## src/rtl/route_pkg.sv

```systemverilog
// Shared types and constants for the route-setting controller.
// Route indices name bit positions in every route vector.
package route_pkg;

    typedef enum logic [1:0] {
        IDLE    = 2'd0,
        PRESENT = 2'd1,
        SAMPLE  = 2'd2
    } state_e;

    localparam int N_ROUTES_DEF = 8;
    localparam int ROUTE_IDX_W  = $clog2(N_ROUTES_DEF);

    localparam logic [ROUTE_IDX_W-1:0] ROUTE_A = ROUTE_IDX_W'(0);
    localparam logic [ROUTE_IDX_W-1:0] ROUTE_B = ROUTE_IDX_W'(1);
    localparam logic [ROUTE_IDX_W-1:0] ROUTE_C = ROUTE_IDX_W'(2);
    localparam logic [ROUTE_IDX_W-1:0] ROUTE_D = ROUTE_IDX_W'(3);
    localparam logic [ROUTE_IDX_W-1:0] ROUTE_E = ROUTE_IDX_W'(4);
    localparam logic [ROUTE_IDX_W-1:0] ROUTE_F = ROUTE_IDX_W'(5);
    localparam logic [ROUTE_IDX_W-1:0] ROUTE_G = ROUTE_IDX_W'(6);
    localparam logic [ROUTE_IDX_W-1:0] ROUTE_H = ROUTE_IDX_W'(7);

endpackage

```

## src/rtl/release_timer.sv

```systemverilog
// Per-route release down-counter: loaded on an accepted cancel, it flags
// expiry on the cycle whose edge takes it from 1 to 0.
module release_timer #(
    parameter int RELEASE_CYCLES = 16
) (
    input  logic i_Clk,
    input  logic i_Rst_n,
    input  logic i_Start,
    input  logic i_Lock,
    output logic o_Expire,
    output logic o_Active
);

    localparam int CNT_W = $clog2(RELEASE_CYCLES + 1);

    logic [CNT_W-1:0] cnt_q;
    logic [CNT_W-1:0] cnt_d;

    always_comb begin
        cnt_d = cnt_q;
        if (!i_Lock) begin
            cnt_d = '0;
        end else if (cnt_q != '0) begin
            cnt_d = cnt_q - CNT_W'(1);
        end else if (i_Start) begin
            cnt_d = CNT_W'(RELEASE_CYCLES);
        end
    end

    always_ff @(posedge i_Clk or negedge i_Rst_n) begin
        if (!i_Rst_n) begin
            cnt_q <= '0;
        end else begin
            cnt_q <= cnt_d;
        end
    end

    assign o_Expire = i_Lock && (cnt_q == CNT_W'(1));
    assign o_Active = (cnt_q != '0);

endmodule

```

## src/rtl/route_lock_ctrl.sv

```systemverilog
// Request-side route controller: queues set requests, presents one candidate at
// a time to the interlock array, then locks or rejects it; cancels time out locks.
module route_lock_ctrl
    import route_pkg::*;
#(
    parameter int N_ROUTES       = N_ROUTES_DEF,
    parameter int RELEASE_CYCLES = 16
) (
    input  logic                        i_Clk,
    input  logic                        i_Rst_n,
    input  logic [N_ROUTES-1:0]         i_Req,
    input  logic [N_ROUTES-1:0]         i_Cancel,
    input  logic                        i_Ok,
    output logic [N_ROUTES-1:0]         o_ChkVec,
    output logic [N_ROUTES-1:0]         o_Cand,
    output logic [N_ROUTES-1:0]         o_Lock,
    output logic                        o_Busy,
    output logic                        o_Reject,
    output logic [$clog2(N_ROUTES)-1:0] o_RejectId
);

    localparam int IDX_W = $clog2(N_ROUTES);

    state_e             state_q, state_d;
    logic [N_ROUTES-1:0] pend_q, pend_d;
    logic [N_ROUTES-1:0] lock_q, lock_d;
    logic [N_ROUTES-1:0] cand_q, cand_d;
    logic [N_ROUTES-1:0] chkVec_q, chkVec_d;
    logic [IDX_W-1:0]    candIdx_q, candIdx_d;
    logic [IDX_W-1:0]    ptr_q, ptr_d;
    logic [IDX_W-1:0]    rejectId_q, rejectId_d;
    logic                reject_q, reject_d;
    logic                busy_q, busy_d;

    logic [N_ROUTES-1:0] expire;
    logic [N_ROUTES-1:0] active;
    logic [N_ROUTES-1:0] relStart;
    logic [N_ROUTES-1:0] lockSet;
    logic [N_ROUTES-1:0] take;
    logic [N_ROUTES-1:0] pickOneHot;
    logic [IDX_W-1:0]    pickIdx;
    logic [IDX_W-1:0]    nextPtr;
    logic                abort;

    // First pending index at or above ptr, wrapping; iterate downward so the
    // nearest match is the last one written.
    function automatic logic [IDX_W-1:0] pickRoute(input logic [N_ROUTES-1:0] pend,
                                                   input logic [IDX_W-1:0]    ptr);
        logic [IDX_W-1:0] sel;
        int               idx;
        sel = ptr;
        for (int k = N_ROUTES - 1; k >= 0; k--) begin
            idx = (int'(ptr) + k) % N_ROUTES;
            if (pend[idx[IDX_W-1:0]]) begin
                sel = idx[IDX_W-1:0];
            end
        end
        return sel;
    endfunction

    for (genvar g = 0; g < N_ROUTES; g++) begin : g_timer
        release_timer #(
            .RELEASE_CYCLES(RELEASE_CYCLES)
        ) u_timer (
            .i_Clk   (i_Clk),
            .i_Rst_n (i_Rst_n),
            .i_Start (relStart[g]),
            .i_Lock  (lock_q[g]),
            .o_Expire(expire[g]),
            .o_Active(active[g])
        );
    end

    assign relStart = i_Cancel & lock_q & ~active;
    assign pickIdx  = pickRoute(pend_q, ptr_q);
    assign nextPtr  = (candIdx_q == IDX_W'(N_ROUTES - 1)) ? '0 : candIdx_q + IDX_W'(1);
    assign abort    = |(i_Cancel & cand_q);

    always_comb begin
        pickOneHot          = '0;
        pickOneHot[pickIdx] = 1'b1;
    end

    always_comb begin
        state_d    = state_q;
        cand_d     = cand_q;
        candIdx_d  = candIdx_q;
        ptr_d      = ptr_q;
        reject_d   = 1'b0;
        rejectId_d = rejectId_q;
        lockSet    = '0;
        take       = '0;

        unique case (state_q)
            IDLE: begin
                if (|pend_q) begin
                    candIdx_d = pickIdx;
                    cand_d    = pickOneHot;
                    take      = pickOneHot;
                    state_d   = PRESENT;
                end
            end
            PRESENT: begin
                if (abort) begin
                    cand_d  = '0;
                    state_d = IDLE;
                end else begin
                    state_d = SAMPLE;
                end
            end
            SAMPLE: begin
                if (abort) begin
                    cand_d  = '0;
                    state_d = IDLE;
                end else begin
                    if (i_Ok) begin
                        lockSet = cand_q;
                    end else begin
                        reject_d   = 1'b1;
                        rejectId_d = candIdx_q;
                    end
                    cand_d  = '0;
                    ptr_d   = nextPtr;
                    state_d = IDLE;
                end
            end
            default: begin
                cand_d  = '0;
                state_d = IDLE;
            end
        endcase

        // Clear (cancel or candidate take) beats a same-edge set.
        pend_d   = (pend_q | (i_Req & ~lock_q)) & ~i_Cancel & ~take;
        lock_d   = (lock_q | lockSet) & ~expire;
        chkVec_d = lock_d | cand_d;
        busy_d   = (state_d != IDLE);
    end

    always_ff @(posedge i_Clk or negedge i_Rst_n) begin
        if (!i_Rst_n) begin
            state_q    <= IDLE;
            pend_q     <= '0;
            lock_q     <= '0;
            cand_q     <= '0;
            chkVec_q   <= '0;
            candIdx_q  <= '0;
            ptr_q      <= '0;
            rejectId_q <= '0;
            reject_q   <= 1'b0;
            busy_q     <= 1'b0;
        end else begin
            state_q    <= state_d;
            pend_q     <= pend_d;
            lock_q     <= lock_d;
            cand_q     <= cand_d;
            chkVec_q   <= chkVec_d;
            candIdx_q  <= candIdx_d;
            ptr_q      <= ptr_d;
            rejectId_q <= rejectId_d;
            reject_q   <= reject_d;
            busy_q     <= busy_d;
        end
    end

    assign o_ChkVec   = chkVec_q;
    assign o_Cand     = cand_q;
    assign o_Lock     = lock_q;
    assign o_Busy     = busy_q;
    assign o_Reject   = reject_q;
    assign o_RejectId = rejectId_q;

endmodule

```

## config.mk

```make
export PLATFORM = ihp-sg13g2
export DESIGN_NAME = route_lock_ctrl
export DESIGN_NICKNAME = d
export VERILOG_FILES = /design/src/rtl/route_pkg.sv /design/src/rtl/release_timer.sv /design/src/rtl/route_lock_ctrl.sv
export SDC_FILE = /design/constraint.sdc
export NUM_CORES = 1
export LEC_CHECK = 0
export BUFFER_PORTS_ARGS = -buffer_cell sg13g2_buf_2
export CORE_MARGIN = 22
export CORE_UTILIZATION = 30
export CTS_CLUSTER_DIAMETER = 40
export DETAILED_ROUTE_END_ITERATION = 10
export GPL_TIMING_DRIVEN = 0
export PLACE_DENSITY = 0.45
export SLEW_MARGIN = 40
export SYNTH_ARGS = -nofsm -noshare
export SYNTH_HDL_FRONTEND = slang
export SYNTH_SLANG_ARGS = --single-unit
```

## constraint.sdc

```tcl
create_clock -name i_Clk -period 1.6 [get_ports i_Clk]
set_input_delay 0.24 -clock i_Clk [delete_from_list [all_inputs] [get_ports i_Clk]]
set_output_delay 0.24 -clock i_Clk [all_outputs]
set_load 0.05 [all_outputs]
```

# Word-level counts from Yosys, hierarchy flattened
# Cells that the tools add are included.
[totals] mem_bits_ro=0 wordCells=169 inputBits=19 register_bits=85 latch_bits=0 mem_bits_rw=0 memories=0 output_inout_bits=29
[op_classes] n_div=0 muxes=65 add_sub_neg=16 n_lt_le_gt_ge=10 n_shift=0 reduce_logical=24 eq_ne=19 multipliers=0 bitwise=17
[ops] op="two-way mux 5 bit" n=24
[ops] op="AND 8 bit" n=7
[ops] op="two-way mux 8 bit" n=7
[ops] op="equality test 5 x 1 -> 1 bit, second input constant" n=8
[ops] op="inverter 8 bit" n=5
[ops] op="nonzero test 5 bit" n=8
[ops] op="subtractor 5 x 1 -> 5 bit, second input constant" n=8
[ops] op="< comparator 3 x 4 -> 1 bit, second input constant" n=9
[ops] op="two-way mux 3 bit" n=9
[ops] op="binary-select mux 1 bit (select 3 bit)" n=8
[ops] op="!= test 3 x 1 -> 1 bit, second input constant" n=8
[ops] op="bitwise OR 8 bit" n=3
[ops] op="one-hot mux 8 bit (2 select lines)" n=1
[ops] op="OR reduction 8 bit" n=2
[ops] op="adder 3 bit, second input constant" n=4
[ops] op="two-way mux 1 bit" n=12
[ops] op="logical AND 1 bit" n=9
[ops] op="adder 3 x 1 -> 3 bit, second input constant" n=2
[ops] op="adder 3 x 2 -> 3 bit, second input constant" n=2
[ops] op="two-way mux 2 bit" n=2
[ops] op="one-hot mux 2 bit (2 select lines)" n=1
[ops] op="AND reduction 2 bit" n=2
[ops] op="demux 1 bit (select 3 bit)" n=1
[ops] op="equality test 3 bit, second input constant" n=1
[ops] op="other kinds (7)" n=8

# Depth between registers and ports, before layout
# Gate-level depths: netlist of run 1.
[logic_depth] word_depth=19 ltp_mapped=12 depth_no_buf=8

# Modules after synthesis
# Synthesis of run 1 repeated with hierarchy kept, for this count alone.
[hier_totals] cells_unflattened=582 hier_area_um2=9207.6
[modules_own_cells] mod="route_lock_ctrl" area_per_inst_um2=5404.6 n_inst=1 cells_per_inst=358 seq_area_each_um2=2204.5
[modules_own_cells] mod="release_timer" area_per_inst_um2=475.4 n_inst=8 cells_per_inst=28 seq_area_each_um2=244.9

# Worst setup path before layout of run 1
# No wires, ideal clock.
[synth_path] path_kind="reg2reg" startpoint="register ptr_q[1]" endpoint="register cand_q[0], in the netlist o_Cand[0]" path_slack_ns=0.011 stages_incl_launch_ff=10 n_path_buf=1 setup_ns=0.119 period_less_slack_ns=1.589 t_arrival_ns=1.471 required_time_ns=1.481 cell_sequence="dfrbpq_1 buf_16 and2_2 nor3_2 nor4_2 a221oi_1 nor4_2 nand3_1 nor4_2 a21o_1"
[synth_via] elab_chain_cells=17 word_cells_on_any_way=38 classes_between="add/sub (7); order compare (2); mux (28); reduce/logical (1)"
[synth_rtl] item="from (decl)" line_no="route_lock_ctrl.sv:30" source="logic [IDX_W-1:0] ptr_q, ptr_d;"
[synth_rtl] item="from (signal assigned)" line_no="route_lock_ctrl.sv:159" source="ptr_q <= ptr_d;"
[synth_rtl] item="adder 3 bit" line_no="route_lock_ctrl.sv:53" source="idx = (int'(ptr) + k) % N_ROUTES;"
[synth_rtl] item="binary-select mux 1 bit (select 3 bit)" line_no="route_lock_ctrl.sv:54" source="if (pend[idx[IDX_W-1:0]]) begin"
[synth_rtl] item="two-way mux 1 bit (implied by the code)" line_no="route_lock_ctrl.sv:54"
[synth_rtl] item="two-way mux 3 bit (7 in series)" line_no="route_lock_ctrl.sv:54"
[synth_rtl] item="two-way mux 3 bit *" line_no="route_lock_ctrl.sv:54"
[synth_rtl] item="< comparator 3 x 4 -> 1 bit (implied by the code) / >= comparator 3 x 1 -> 1 bit (equally long branches)" line_no="route_lock_ctrl.sv:81" source="pickOneHot[pickIdx] = 1'b1;"
[synth_rtl] item="logical AND 1 bit (implied by the code)" line_no="route_lock_ctrl.sv:81"
[synth_rtl] item="two-way mux 1 bit (implied by the code)" line_no="route_lock_ctrl.sv:81"
[synth_rtl] item="demux 1 bit (select 3 bit) *" line_no="route_lock_ctrl.sv:81"
[synth_rtl] item="two-way mux 8 bit *" line_no="route_lock_ctrl.sv:96" source="if (|pend_q) begin"
[synth_rtl] item="one-hot mux 8 bit (2 select lines) *" line_no="route_lock_ctrl.sv:94" source="unique case (state_q)"
[synth_rtl] item="net cand_d[0]" line_no="route_lock_ctrl.sv:27" source="logic [N_ROUTES-1:0] cand_q, cand_d;"
[synth_rtl] item="to (signal assigned)" line_no="route_lock_ctrl.sv:156" source="cand_q <= cand_d;"
[synth_rtl] item="to (decl)" line_no="route_lock_ctrl.sv:27"
# The timed path passes the listed nets; every way through them passes the cells marked *. The select of a mux whose other input is x is not followed.
# A chain may end at the register's enable or synchronous reset.

# Worst setup path after layout of run 1
[layout_path] startpoint="register ptr_q[1]" endpoint="register chkVec_q[2], in the netlist o_ChkVec[2]"
[layout_via] elab_chain_cells=18 word_cells_on_any_way=39 classes_between="add/sub (7); order compare (2); mux (28); bitwise (1); reduce/logical (1)"
[layout_rtl] item="adder 3 bit" line_no="route_lock_ctrl.sv:53"
[layout_rtl] item="binary-select mux 1 bit (select 3 bit)" line_no="route_lock_ctrl.sv:54"
[layout_rtl] item="two-way mux 1 bit (implied by the code)" line_no="route_lock_ctrl.sv:54"
[layout_rtl] item="two-way mux 3 bit (7 in series)" line_no="route_lock_ctrl.sv:54"
[layout_rtl] item="two-way mux 3 bit *" line_no="route_lock_ctrl.sv:54"
[layout_rtl] item="< comparator 3 x 4 -> 1 bit (implied by the code) / >= comparator 3 x 1 -> 1 bit (equally long branches)" line_no="route_lock_ctrl.sv:81"
[layout_rtl] item="logical AND 1 bit (implied by the code)" line_no="route_lock_ctrl.sv:81"
[layout_rtl] item="two-way mux 1 bit (implied by the code)" line_no="route_lock_ctrl.sv:81"
[layout_rtl] item="demux 1 bit (select 3 bit) *" line_no="route_lock_ctrl.sv:81"
[layout_rtl] item="two-way mux 8 bit *" line_no="route_lock_ctrl.sv:96"
[layout_rtl] item="one-hot mux 8 bit (2 select lines) *" line_no="route_lock_ctrl.sv:94"
[layout_rtl] item="bitwise OR 8 bit *" line_no="route_lock_ctrl.sv:136" source="chkVec_d = lock_d | cand_d;"
[layout_rtl] item="net chkVec_d[2]" line_no="route_lock_ctrl.sv:28" source="logic [N_ROUTES-1:0] chkVec_q, chkVec_d;"
[layout_rtl] item="to (signal assigned)" line_no="route_lock_ctrl.sv:157" source="chkVec_q <= chkVec_d;"
[layout_rtl] item="to (decl)" line_no="route_lock_ctrl.sv:28"
# Marked as above.

==> results.ini, run 1 <==
[sta]
post-route-min-period_ns = 1.85
postLayoutSetupSlackWorst_ns = -0.249
post-route-period-util_pct = 116
relSlewSlack_pct = 89.3
fanout_violations = 1
fmax_mhz = 541
rsz0062_at_grt = yes
drv_slew = 0
setup_viol = 27
worst_pin_slew_ns = 0.267
hold_violations = 0
fin_skew_ns = 0.00720

[critical_path]
cp_data_arrival_time_ns = 2.03
cp_slowest_cell = a221oi_1
cp_cell_sequence = buf_16 > buf_16 > buf_16 > buf_16 > buf_1 > xor2_1 > a221oi_1 > nand4_1 > o21ai_1 > nand2_2 > buf_1 > nor3_2 > nand2b_1
path_buf_inv = 6
critPathKind = reg -> reg
required_ns = 1.78
crit_fanout = 8
cp-end-kind = flop
path_common_cell = buf_16
cpPeakStageDelay_ns = 0.21
path_delay_family = simple AND/OR/NAND/NOR gates
start_kind = flop
regToRegSetupSlack_ns = -0.25

[power_and_ir_drop]
clkPwrFrac_pct = 19.9
power.net_switching_mw = 3.66
vdd.ir_drop.worst_uv = 12800
intPower_mw = 7.49
combPwrFrac_pct = 46.3
netSwitchingFraction_pct = 32.8
seqPwrFrac_pct = 33.7
power.leakage_nw = 1260
power.density_nw_per_um2 = 974

[grt]
antenna_found_initial = 0
grt_max_degree = 17
grt_pass1_vias = 4669
grt_overflow = 0
grt_pass1_wl_um = 33400
grt_usage_pct = 6.16

[synthesis]
yosysWarnings = 1
avgSynthCellArea_sq_um = 16.7
ys_seq_area_share_pct = 45.5
yosysTopAreaCell = dfrbpq_1
syn_inst = 546
ys_ff_latch = 85
yosys-top-cells-area = dfrbpq_1 46%, a21oi_1 5.2%, mux2_1 4.2%
ys.flop_type = dfrbpq_1
netlist.area_leader.share_pct = 45.5
synth_nets = 565
yosys.cell_types.count = 37
synth_area_sq_um = 9140

[cts]
numCtsBuffers = 17
root_buffer = buf_8
clock_path_buffers = 2
cts_hold_buf = 0
h-tree-depth = 4
clkTransAtPathRegs_ns = 0.03
cts_tree = built
insertion_delay_ns = 0.30
numClockSinks = 85

[die]
core_area_sq_um = 30300
start_util_pct = 30.2
taps = 0
ios = 48
die_width_um = 219
die_y_um = 219
rows = 46
die_area_sq_um = 47800

[routing]
routed.top_layer = Metal4
ant_nets = 0
route.layer.metal2.wl_um = 12000
num_vias = 4593
vias_per_cell = 6.56
wl_per_cell_um = 31.0
wl_metal4_um = 555
drt_first_iter_violations = 253
wl_metal3_um = 9090
drt_wl_total_um = 21700
drt_pass1_iterations = 4
drcViolationCount = 0

[layout]
drive_gt1_share_pct = 23.0
antenna_cells = 0
syn_to_final_growth_pct = 25.3
final_net_count = 710
fin_cells = 700
fin_util_pct = 37.8
postLayoutCellArea_sq_um = 11500

[min_path]
hp-class = in -> reg

[placement]
place_area_sq_um = 9840
post-dp-hpwl_um = 16200
post-place-cells = 630
portBuffers = 47
place_congestion = 0.497

[status]
violations = fanout limit, setup timing
status = finished with violations

[job]
maxCapViolCount = 0

## worst reg2reg max path, stage delays in order, from the launching register on
cell and delay (ns):
dfrbpq_2 0.20, buf_16 0.08, buf_16 0.07, buf_16 0.07
buf_16 0.07, buf_1 0.07, xor2_1 0.11, a221oi_1 0.21
nand4_1 0.15, o21ai_1 0.19, nand2_2 0.13, buf_1 0.10
nor3_2 0.17, nand2b_1 0.12
## power by group through the flow
stage,clock (mW),combinational [mW],sequential (mW)
floorplan,0,2.89,3.93
global placement,0,4.07,3.79
detailed placement,0,4.23,3.79
CTS,2.28,4.96,3.77
global route,2.36,5.59,3.80
finish,2.22,5.17,3.76
## layer usage
metal	global-route usage, %	up-vias
Metal5	0	-
Metal4	0.00929	0
Metal3	9.22	136
Metal2	16.2	2148
Metal1	-	2309
## through the flow
stage	worst slack [ns]	total power, mW	hold WS, ns	TNS, ns
finish	-0.249	11.2	0.0921	-5.28
global route	-0.360	11.8	0.0667	-8.09
CTS	-0.258	11.0	0.0751	-4.93
detailed placement	-1.22	8.02	0.281	-29.49
global placement	-0.454	7.86	0.270	-10.47
floorplan	0.0107	6.82	0.257	0
## sequential cells by signal (all words and copies together), names as in the netlist
name	flops
candIdx_q	3
o_Busy	1
g_timer.u_timer.cnt_q	40
o_Lock	8
ptr_q	3
pend_q	8
state_q	2
o_Cand	8
o_Reject	1
o_ChkVec	8
o_RejectId	3
## Yosys cell counts, types with 3 or more instances
library cell and n:
nor2b_2 3, nand2b_1 23, inv_2 3, nand3_1 5, mux4_1 7, mux2_2 3, nor2_1 31, nor3_1 36
mux2_1 21, nand4_1 6, or4_1 3, nor2b_1 28, o21ai_1 40, a21oi_1 52, buf_16 3, nand3b_1 10
nor4_2 6, a22oi_1 17, or2_1 5, nand2_1 31, buf_2 11, a221oi_1 6, dfrbpq_1 85, buf_8 7
nor4_1 13, inv_1 17, a21o_1 11, and2_1 27, xnor2_1 3, buf_1 18, nor3_2 6
## layout make-up
| type | count | area, sq um |
|---|---|---|
| Sequential cell | 85 | 4170 |
| Inverter | 20 | 116 |
| Timing Repair Buffer | 129 | 1370 |
| Clock buffer | 17 | 749 |
| Clock inverter | 11 | 59.9 |
| Buffer | 37 | 581 |
| Fill cell | 1921 | 18800 |
| Multi-Input combinational cell | 401 | 4410 |
## layout by cell type, fill, tap and decap left out, types with 11 or more instances in the layout
cell,instances
a21o_1,11
nor3_1,34
buf_2,68
buf_8,11
dfrbpq_1,83
nor2_1,30
and2_1,25
a22oi_1,17
buf_4,11
nor2b_1,26
buf_16,26
nand2b_1,23
buf_1,67
a21oi_1,49
inv_1,27
mux2_1,21
nand2_1,28
o21ai_1,40
## worst paths after layout
check                             from  depth (start not counted)                           to
hold / removal             i_Cancel[7]                          2                    pend_q[7]
max in group asynchronous      i_Rst_n                          4  g_timer[7].u_timer.cnt_q[0]
min in group asynchronous      i_Rst_n                          2                     ptr_q[1]
hold reg to reg             state_q[1]                          1                   state_q[1]
setup / recovery              ptr_q[1]                         13                  o_ChkVec[2]
setup reg to reg              ptr_q[1]                         13                  o_ChkVec[2]
## cells by family (layout without fill, tap and decap cells)
group	after synthesis	in the layout	synth area share [%]
buffers and inverters	60	214	7.22
AOI/OAI and AO/OA	126	126	13.6
DFF	85	85	45.5
muxes	31	31	7.74
and+or+nand+nor	239	239	25.1
xor gates and xnor gates	5	5	0.794
## what timing repair did
action                     in CTS  in global routing
gates resized for setup        61                 18
setup endpoints to repair      35                 34
setup buffers                  29                 17
cloned                          0                  0
pin swaps                      28                 28
Power figures use the tool's default switching activity.
==> inputs of run 2 (changes only) <==
Settings changed: BUFFER_PORTS_ARGS -buffer_cell sg13g2_buf_2 to -buffer_cell sg13g2_buf_1.
==> results.ini, run 2 (same netlist as run 1, synthesis figures left out) <==
[grt]
grt_usage_pct = 6.06  ; -0.10 points
grt_overflow = 0  ; unchanged
antenna_found_initial = 0  ; unchanged
grt_pass1_vias = 4678  ; +0.19%
grt_pass1_wl_um = 33000  ; -1.3%
grt_max_degree = 17  ; unchanged

[cts]
clock_path_buffers = 2  ; unchanged
numCtsBuffers = 17  ; unchanged
clkTransAtPathRegs_ns = 0.03  ; about the same
cts_hold_buf = 0  ; unchanged
insertion_delay_ns = 0.30  ; about the same
cts_tree = built
numClockSinks = 85  ; unchanged
h-tree-depth = 4  ; unchanged
root_buffer = buf_8

[die]
die_width_um = 219  ; unchanged
core_area_sq_um = 30300  ; unchanged
ios = 48  ; unchanged
die_area_sq_um = 47800  ; unchanged
taps = 0  ; unchanged
die_y_um = 219  ; unchanged
rows = 46  ; unchanged
start_util_pct = 30.2  ; unchanged

[sta]
setup_viol = 27  ; unchanged
fanout_violations = 1  ; unchanged
drv_slew = 0  ; unchanged
fin_skew_ns = 0.00624  ; -0.000967 ns
post-route-period-util_pct = 125  ; +9.0 points
hold_violations = 0  ; unchanged
fmax_mhz = 502  ; -7.2%
relSlewSlack_pct = 87.6  ; -1.8 points
rsz0062_at_grt = yes
post-route-min-period_ns = 1.99  ; +0.143 ns
worst_pin_slew_ns = 0.312  ; +0.0444 ns
hold_slack_ns = 0.118  ; +0.0260 ns
postLayoutSetupSlackWorst_ns = -0.393  ; -0.143 ns
tns_ns = -8.89  ; -3.62 ns

[routing]
vias_per_cell = 6.55  ; -0.23%
drcViolationCount = 0  ; unchanged
wl_per_cell_um = 30.6  ; -1.2%
wl_metal4_um = 1200  ; +120%
route.layer.metal2.wl_um = 11300  ; -5.9%
num_vias = 4563  ; -0.65%
wl_metal3_um = 8810  ; -3.1%
drt_wl_total_um = 21300  ; -1.6%
ant_nets = 0  ; unchanged
drt_first_iter_violations = 253  ; unchanged
drt_pass1_iterations = 4  ; unchanged

[status]
status = finished with violations
violations = fanout limit, setup timing

[placement]
post-place-cells = 630  ; unchanged
place_congestion = 0.502  ; +1.1%
place_area_sq_um = 9750  ; -0.87%
portBuffers = 47  ; unchanged
post-dp-hpwl_um = 15900  ; -1.8%

[layout]
top_register = g_timer.u_timer.cnt_q
drive_gt1_share_pct = 16.8  ; -6.2 points
syn_to_final_growth_pct = 24.6
final_net_count = 707  ; -0.42%
layout_common_cells = 108 x buf_1, 83 x dfrbpq_1, 49 x a21oi_1, 40 x o21ai_1, 31 x nor3_1
fin_cells = 697  ; -0.43%
antenna_cells = 0  ; unchanged
postLayoutCellArea_sq_um = 11400  ; -0.57%
largest_reg_flops = 40  ; unchanged
final_common_cell = buf_1

[critical_path]
start_kind = flop
crit_fanout = 7  ; -1
critPathKind = reg -> reg
cp-end-kind = flop
reg2reg_from = ptr_q[1]
regToRegSetupSlack_ns = -0.39  ; -0.14 ns
cp_data_arrival_time_ns = 2.17  ; +0.14 ns
r2r-end = o_ChkVec[0]
reg2reg_depth = 16  ; +3
required_ns = 1.78  ; about the same

[power_and_ir_drop]
p_total_mw = 11.3  ; +1.2%
power.leakage_nw = 1260  ; +0.11%
vdd.ir_drop.worst_uv = 23800  ; +86%
power.density_nw_per_um2 = 991  ; +1.8%

[min_path]
holdPathStages = 2  ; unchanged
hp-class = in -> reg
hold_end = pend_q[7]
min-delay-start = i_Cancel[7]

[job]
maxCapViolCount = 0  ; unchanged

## run 2: changes by cell type in the layout (fill, tap and decap cells not counted), sizes merged
cell,delta
buf,-3
## run 2: through the flow
stage | setup WS, ns | util [%]
floorplan | 0.0107 | -
global placement | -1.07 | 31.3
detailed placement | -1.25 | 32.2
CTS | -0.316 | 36.7
global route | -0.506 | 37.6
finish | -0.393 | 37.6
## run 2: timing repair
item / CTS / global route
pin swaps: 27 / 26
endpoints found under the hold margin: 0 / 0
gates resized for setup: 58 / 26
setup buffers: 29 / 17
endpoints found under the setup margin: 35 / 38
## run 2: layout make-up
class	instances	area, sq um
fillers	1921	18900
inverters	20	114
repair buffers	126	1310
clock inverters	11	59.9
multi-input cells	401	4420
clock buffers	17	749
flip-flops and latches	85	4170
plain buffers	37	575
## run 2: report_power, final
| group | switching (mW) | total (mW) | internal, mW |
|---|---|---|---|
| combinational | 2.71 | 5.32 | 2.60 |
| clock | 0.703 | 2.22 | 1.52 |
| sequential | 0.226 | 3.75 | 3.52 |
| total | 3.64 | 11.3 | 7.64 |
## run 2: per-layer routing
metal | vias to the layer above | global-route usage (%) | part of all wire, %
Metal1 | 2301 | - | -
Metal4 | 0 | 0.474 | 5.6
Metal2 | 2083 | 15.7 | 53
Metal3 | 179 | 8.88 | 41
Metal5 | - | 0 | 0
## run 2: worst max-delay path by stage
stage                                              to  depth (start not counted)  startpoint
after global routing                      o_ChkVec[2]                         17    ptr_q[1]
final                                     o_ChkVec[0]                         16    ptr_q[1]
after global placement    g_timer[2].u_timer.cnt_q[2]                          1     i_Rst_n
after floorplan                             o_Cand[0]                          9    ptr_q[1]
after CTS                                   o_Cand[4]                         15    ptr_q[1]
after detailed placement                  o_ChkVec[2]                         13    ptr_q[1]
## run 2: critical path, cell delays in order, from the launching register on
cell      delay [ns]
dfrbpq_2        0.20
buf_16          0.08
buf_16          0.07
buf_16          0.07
buf_16          0.07
buf_16          0.07
buf_16          0.07
a21oi_2         0.07
o21ai_1         0.10
buf_1           0.10
buf_1           0.08
o21ai_1         0.16
a21o_1          0.16
nand3_1         0.09
buf_4           0.11
nor4_2          0.24
nand2b_1        0.13
==> inputs of run 3 (changes only) <==
Settings changed: CELL_PAD_IN_SITES_DETAIL_PLACEMENT from default to 1, CELL_PAD_IN_SITES_GLOBAL_PLACEMENT from default to 1, PLACE_DENSITY 0.45 to 0.54.
==> results.ini, run 3 (same netlist as run 1, synthesis figures left out) <==
[sta]
postLayoutSetupSlackWorst_ns = -0.285  ; +0.108 ns
drv_slew = 0  ; unchanged
fmax_mhz = 531  ; +5.7%
relSlewSlack_pct = 87.1  ; -0.48 points
rsz0062_at_grt = yes
fanout_violations = 1  ; unchanged
hold_violations = 0  ; unchanged
post-route-min-period_ns = 1.88  ; -0.108 ns
worst_pin_slew_ns = 0.324  ; +0.0121 ns
setup_viol = 27  ; unchanged
fin_skew_ns = 0.00869  ; +0.00245 ns
post-route-period-util_pct = 118  ; -6.7 points

[die]
die_area_sq_um = 47800  ; unchanged
die_y_um = 219  ; unchanged
die_width_um = 219  ; unchanged
core_area_sq_um = 30300  ; unchanged
rows = 46  ; unchanged
start_util_pct = 30.2  ; unchanged
ios = 48  ; unchanged
taps = 0  ; unchanged

[routing]
drcViolationCount = 0  ; unchanged
drt_pass1_iterations = 4  ; unchanged
vias_per_cell = 6.50  ; -0.78%
wl_per_cell_um = 32.8  ; +7.0%
drt_first_iter_violations = 256  ; +1.2%
ant_nets = 0  ; unchanged
num_vias = 4508  ; -1.2%
drt_wl_total_um = 22700  ; +6.5%

[layout]
drive_gt1_share_pct = 16.4  ; -0.36 points
seqCellArea_sq_um = 4170  ; unchanged
antenna_cells = 0  ; unchanged
fin_util_pct = 38.0  ; +0.41 points
final_common_cell = buf_1
top_register = g_timer.u_timer.cnt_q
largest_reg_flops = 40  ; unchanged
layout_common_cells = 108 x buf_1, 83 x dfrbpq_1, 49 x a21oi_1, 40 x o21ai_1, 33 x nor3_1
num-fill-cells = 2114  ; +10%
multi_input_area_sq_um = 4380  ; -0.74%
syn_to_final_growth_pct = 25.9
final_net_count = 704  ; -0.42%

[placement]
post-dp-hpwl_um = 17200  ; +8.2%
portBuffers = 47  ; unchanged
place_congestion = 0.492  ; -2.1%
pre_cts_slack_ns = -1.16  ; +0.0934 ns

[critical_path]
path_buf_inv = 7  ; -2
cp-end-kind = flop
path_common_cell = buf_16
start_kind = flop
cp_cell_sequence = buf_16 > buf_16 > buf_16 > buf_16 > nor2b_2 > a22oi_1 > inv_1 > or4_1 > nand4_1 > buf_1 > nand4_1 > buf_4 > nor3_2 > nand2b_1
path_delay_family = simple AND/OR/NAND/NOR gates
required_ns = 1.77  ; about the same
cp_data_arrival_time_ns = 2.05  ; -0.12 ns
crit_fanout = 8  ; +1
critPathKind = reg -> reg
cpPeakStageDelay_ns = 0.20  ; -0.04 ns
cp_slowest_cell = dfrbpq_2

[cts]
numClockSinks = 85  ; unchanged
cts_tree = built
insertion_delay_ns = 0.30  ; about the same
clock_path_buffers = 2  ; unchanged
h-tree-depth = 4  ; unchanged
numCtsBuffers = 17  ; unchanged
root_buffer = buf_8
clkTransAtPathRegs_ns = 0.03  ; about the same
cts_hold_buf = 0  ; unchanged

[grt]
antenna_found_initial = 0  ; unchanged
grt_usage_pct = 6.47  ; +0.41 points
grt_max_degree = 17  ; unchanged
grt_overflow = 0  ; unchanged
grt_pass1_wl_um = 35200  ; +6.7%
grt_pass1_vias = 4815  ; +2.9%

[power_and_ir_drop]
vdd.ir_drop.worst_uv = 13600  ; -43%
intPower_mw = 7.63  ; -0.17%
netSwitchingFraction_pct = 32.8  ; +0.49 points
clkPwrFrac_pct = 19.5  ; -0.2 points
power.density_nw_per_um2 = 986  ; -0.54%
combPwrFrac_pct = 47.4  ; +0.3 points
seqPwrFrac_pct = 33.1  ; about the same
power.net_switching_mw = 3.72  ; +2.1%
power.leakage_nw = 1190  ; -5.1%

[job]
maxCapViolCount = 0  ; unchanged

[status]
status = finished with violations
violations = fanout limit, setup timing

[min_path]
hp-class = in -> reg

run 3: power by group through the flow:
stage / Combinational, mW / Clock, mW / Sequential, mW
detailed placement: 4.21 / 0 / 3.79
global placement: 4.03 / 0 / 3.79
floorplan: 2.89 / 0 / 3.93
finish: 5.38 / 2.21 / 3.76
global route: 5.77 / 2.33 / 3.81
CTS: 5.18 / 2.25 / 3.77
run 3: per-stage QoR:
stage / hold slack [ns] / area (sq um) / total power, mW / setup TNS, ns / instances
2_1_floorplan: 0.257 / 9140 / 6.82 / 0 / 546
3_3_place_gp: 0.272 / 9480 / 7.82 / -94.88 / 593
3_5_place_dp: 0.282 / 9750 / 8.00 / -29.48 / 630
4_1_cts: 0.107 / 11400 / 11.2 / -4.44 / 691
5_1_grt: 0.0903 / 11500 / 11.9 / -8.47 / 694
6_report: 0.105 / 11500 / 11.3 / -5.96 / 694
run 3: layer usage:
layer	up-vias	wire [um]	share of wire (%)	global-route usage [%]
Metal1	2299	-	-	-
Metal2	2121	12600	56	17.3
Metal3	88	9350	41	9.44
Metal4	0	754	3.3	0.0743
Metal5	-	0	0	0
run 3: area by class of cell:
cell class | instances | share of cell area, %
Buffer | 37 | 5.63
Clock buffer | 17 | 6.51
Clock inverter | 11 | 0.520
Inverter | 20 | 1.04
Multi-Input combinational cell | 401 | 38.1
Sequential cell | 85 | 36.2
Timing Repair Buffer | 123 | 12.0
run 3: worst paths after layout:
check                            from                          end  slack [ns]  cells after the start
setup / recovery             ptr_q[1]                  o_ChkVec[6]       -0.28                     14
hold / removal                   i_Ok                     o_Reject        0.10                      2
setup reg to reg             ptr_q[1]                  o_ChkVec[6]       -0.28                     14
hold reg to reg            state_q[1]                   state_q[1]        0.30                      1
max in group asynchronous     i_Rst_n  g_timer[0].u_timer.cnt_q[0]        0.71                      4
min in group asynchronous     i_Rst_n                    pend_q[7]        0.30                      2
run 3: timing repair:
action,4_1_cts,5_1_grt
endpoints found under the setup margin,35,33
setup buffers,36,6
cloned,0,0
pin swaps,42,18
resized for setup,80,14
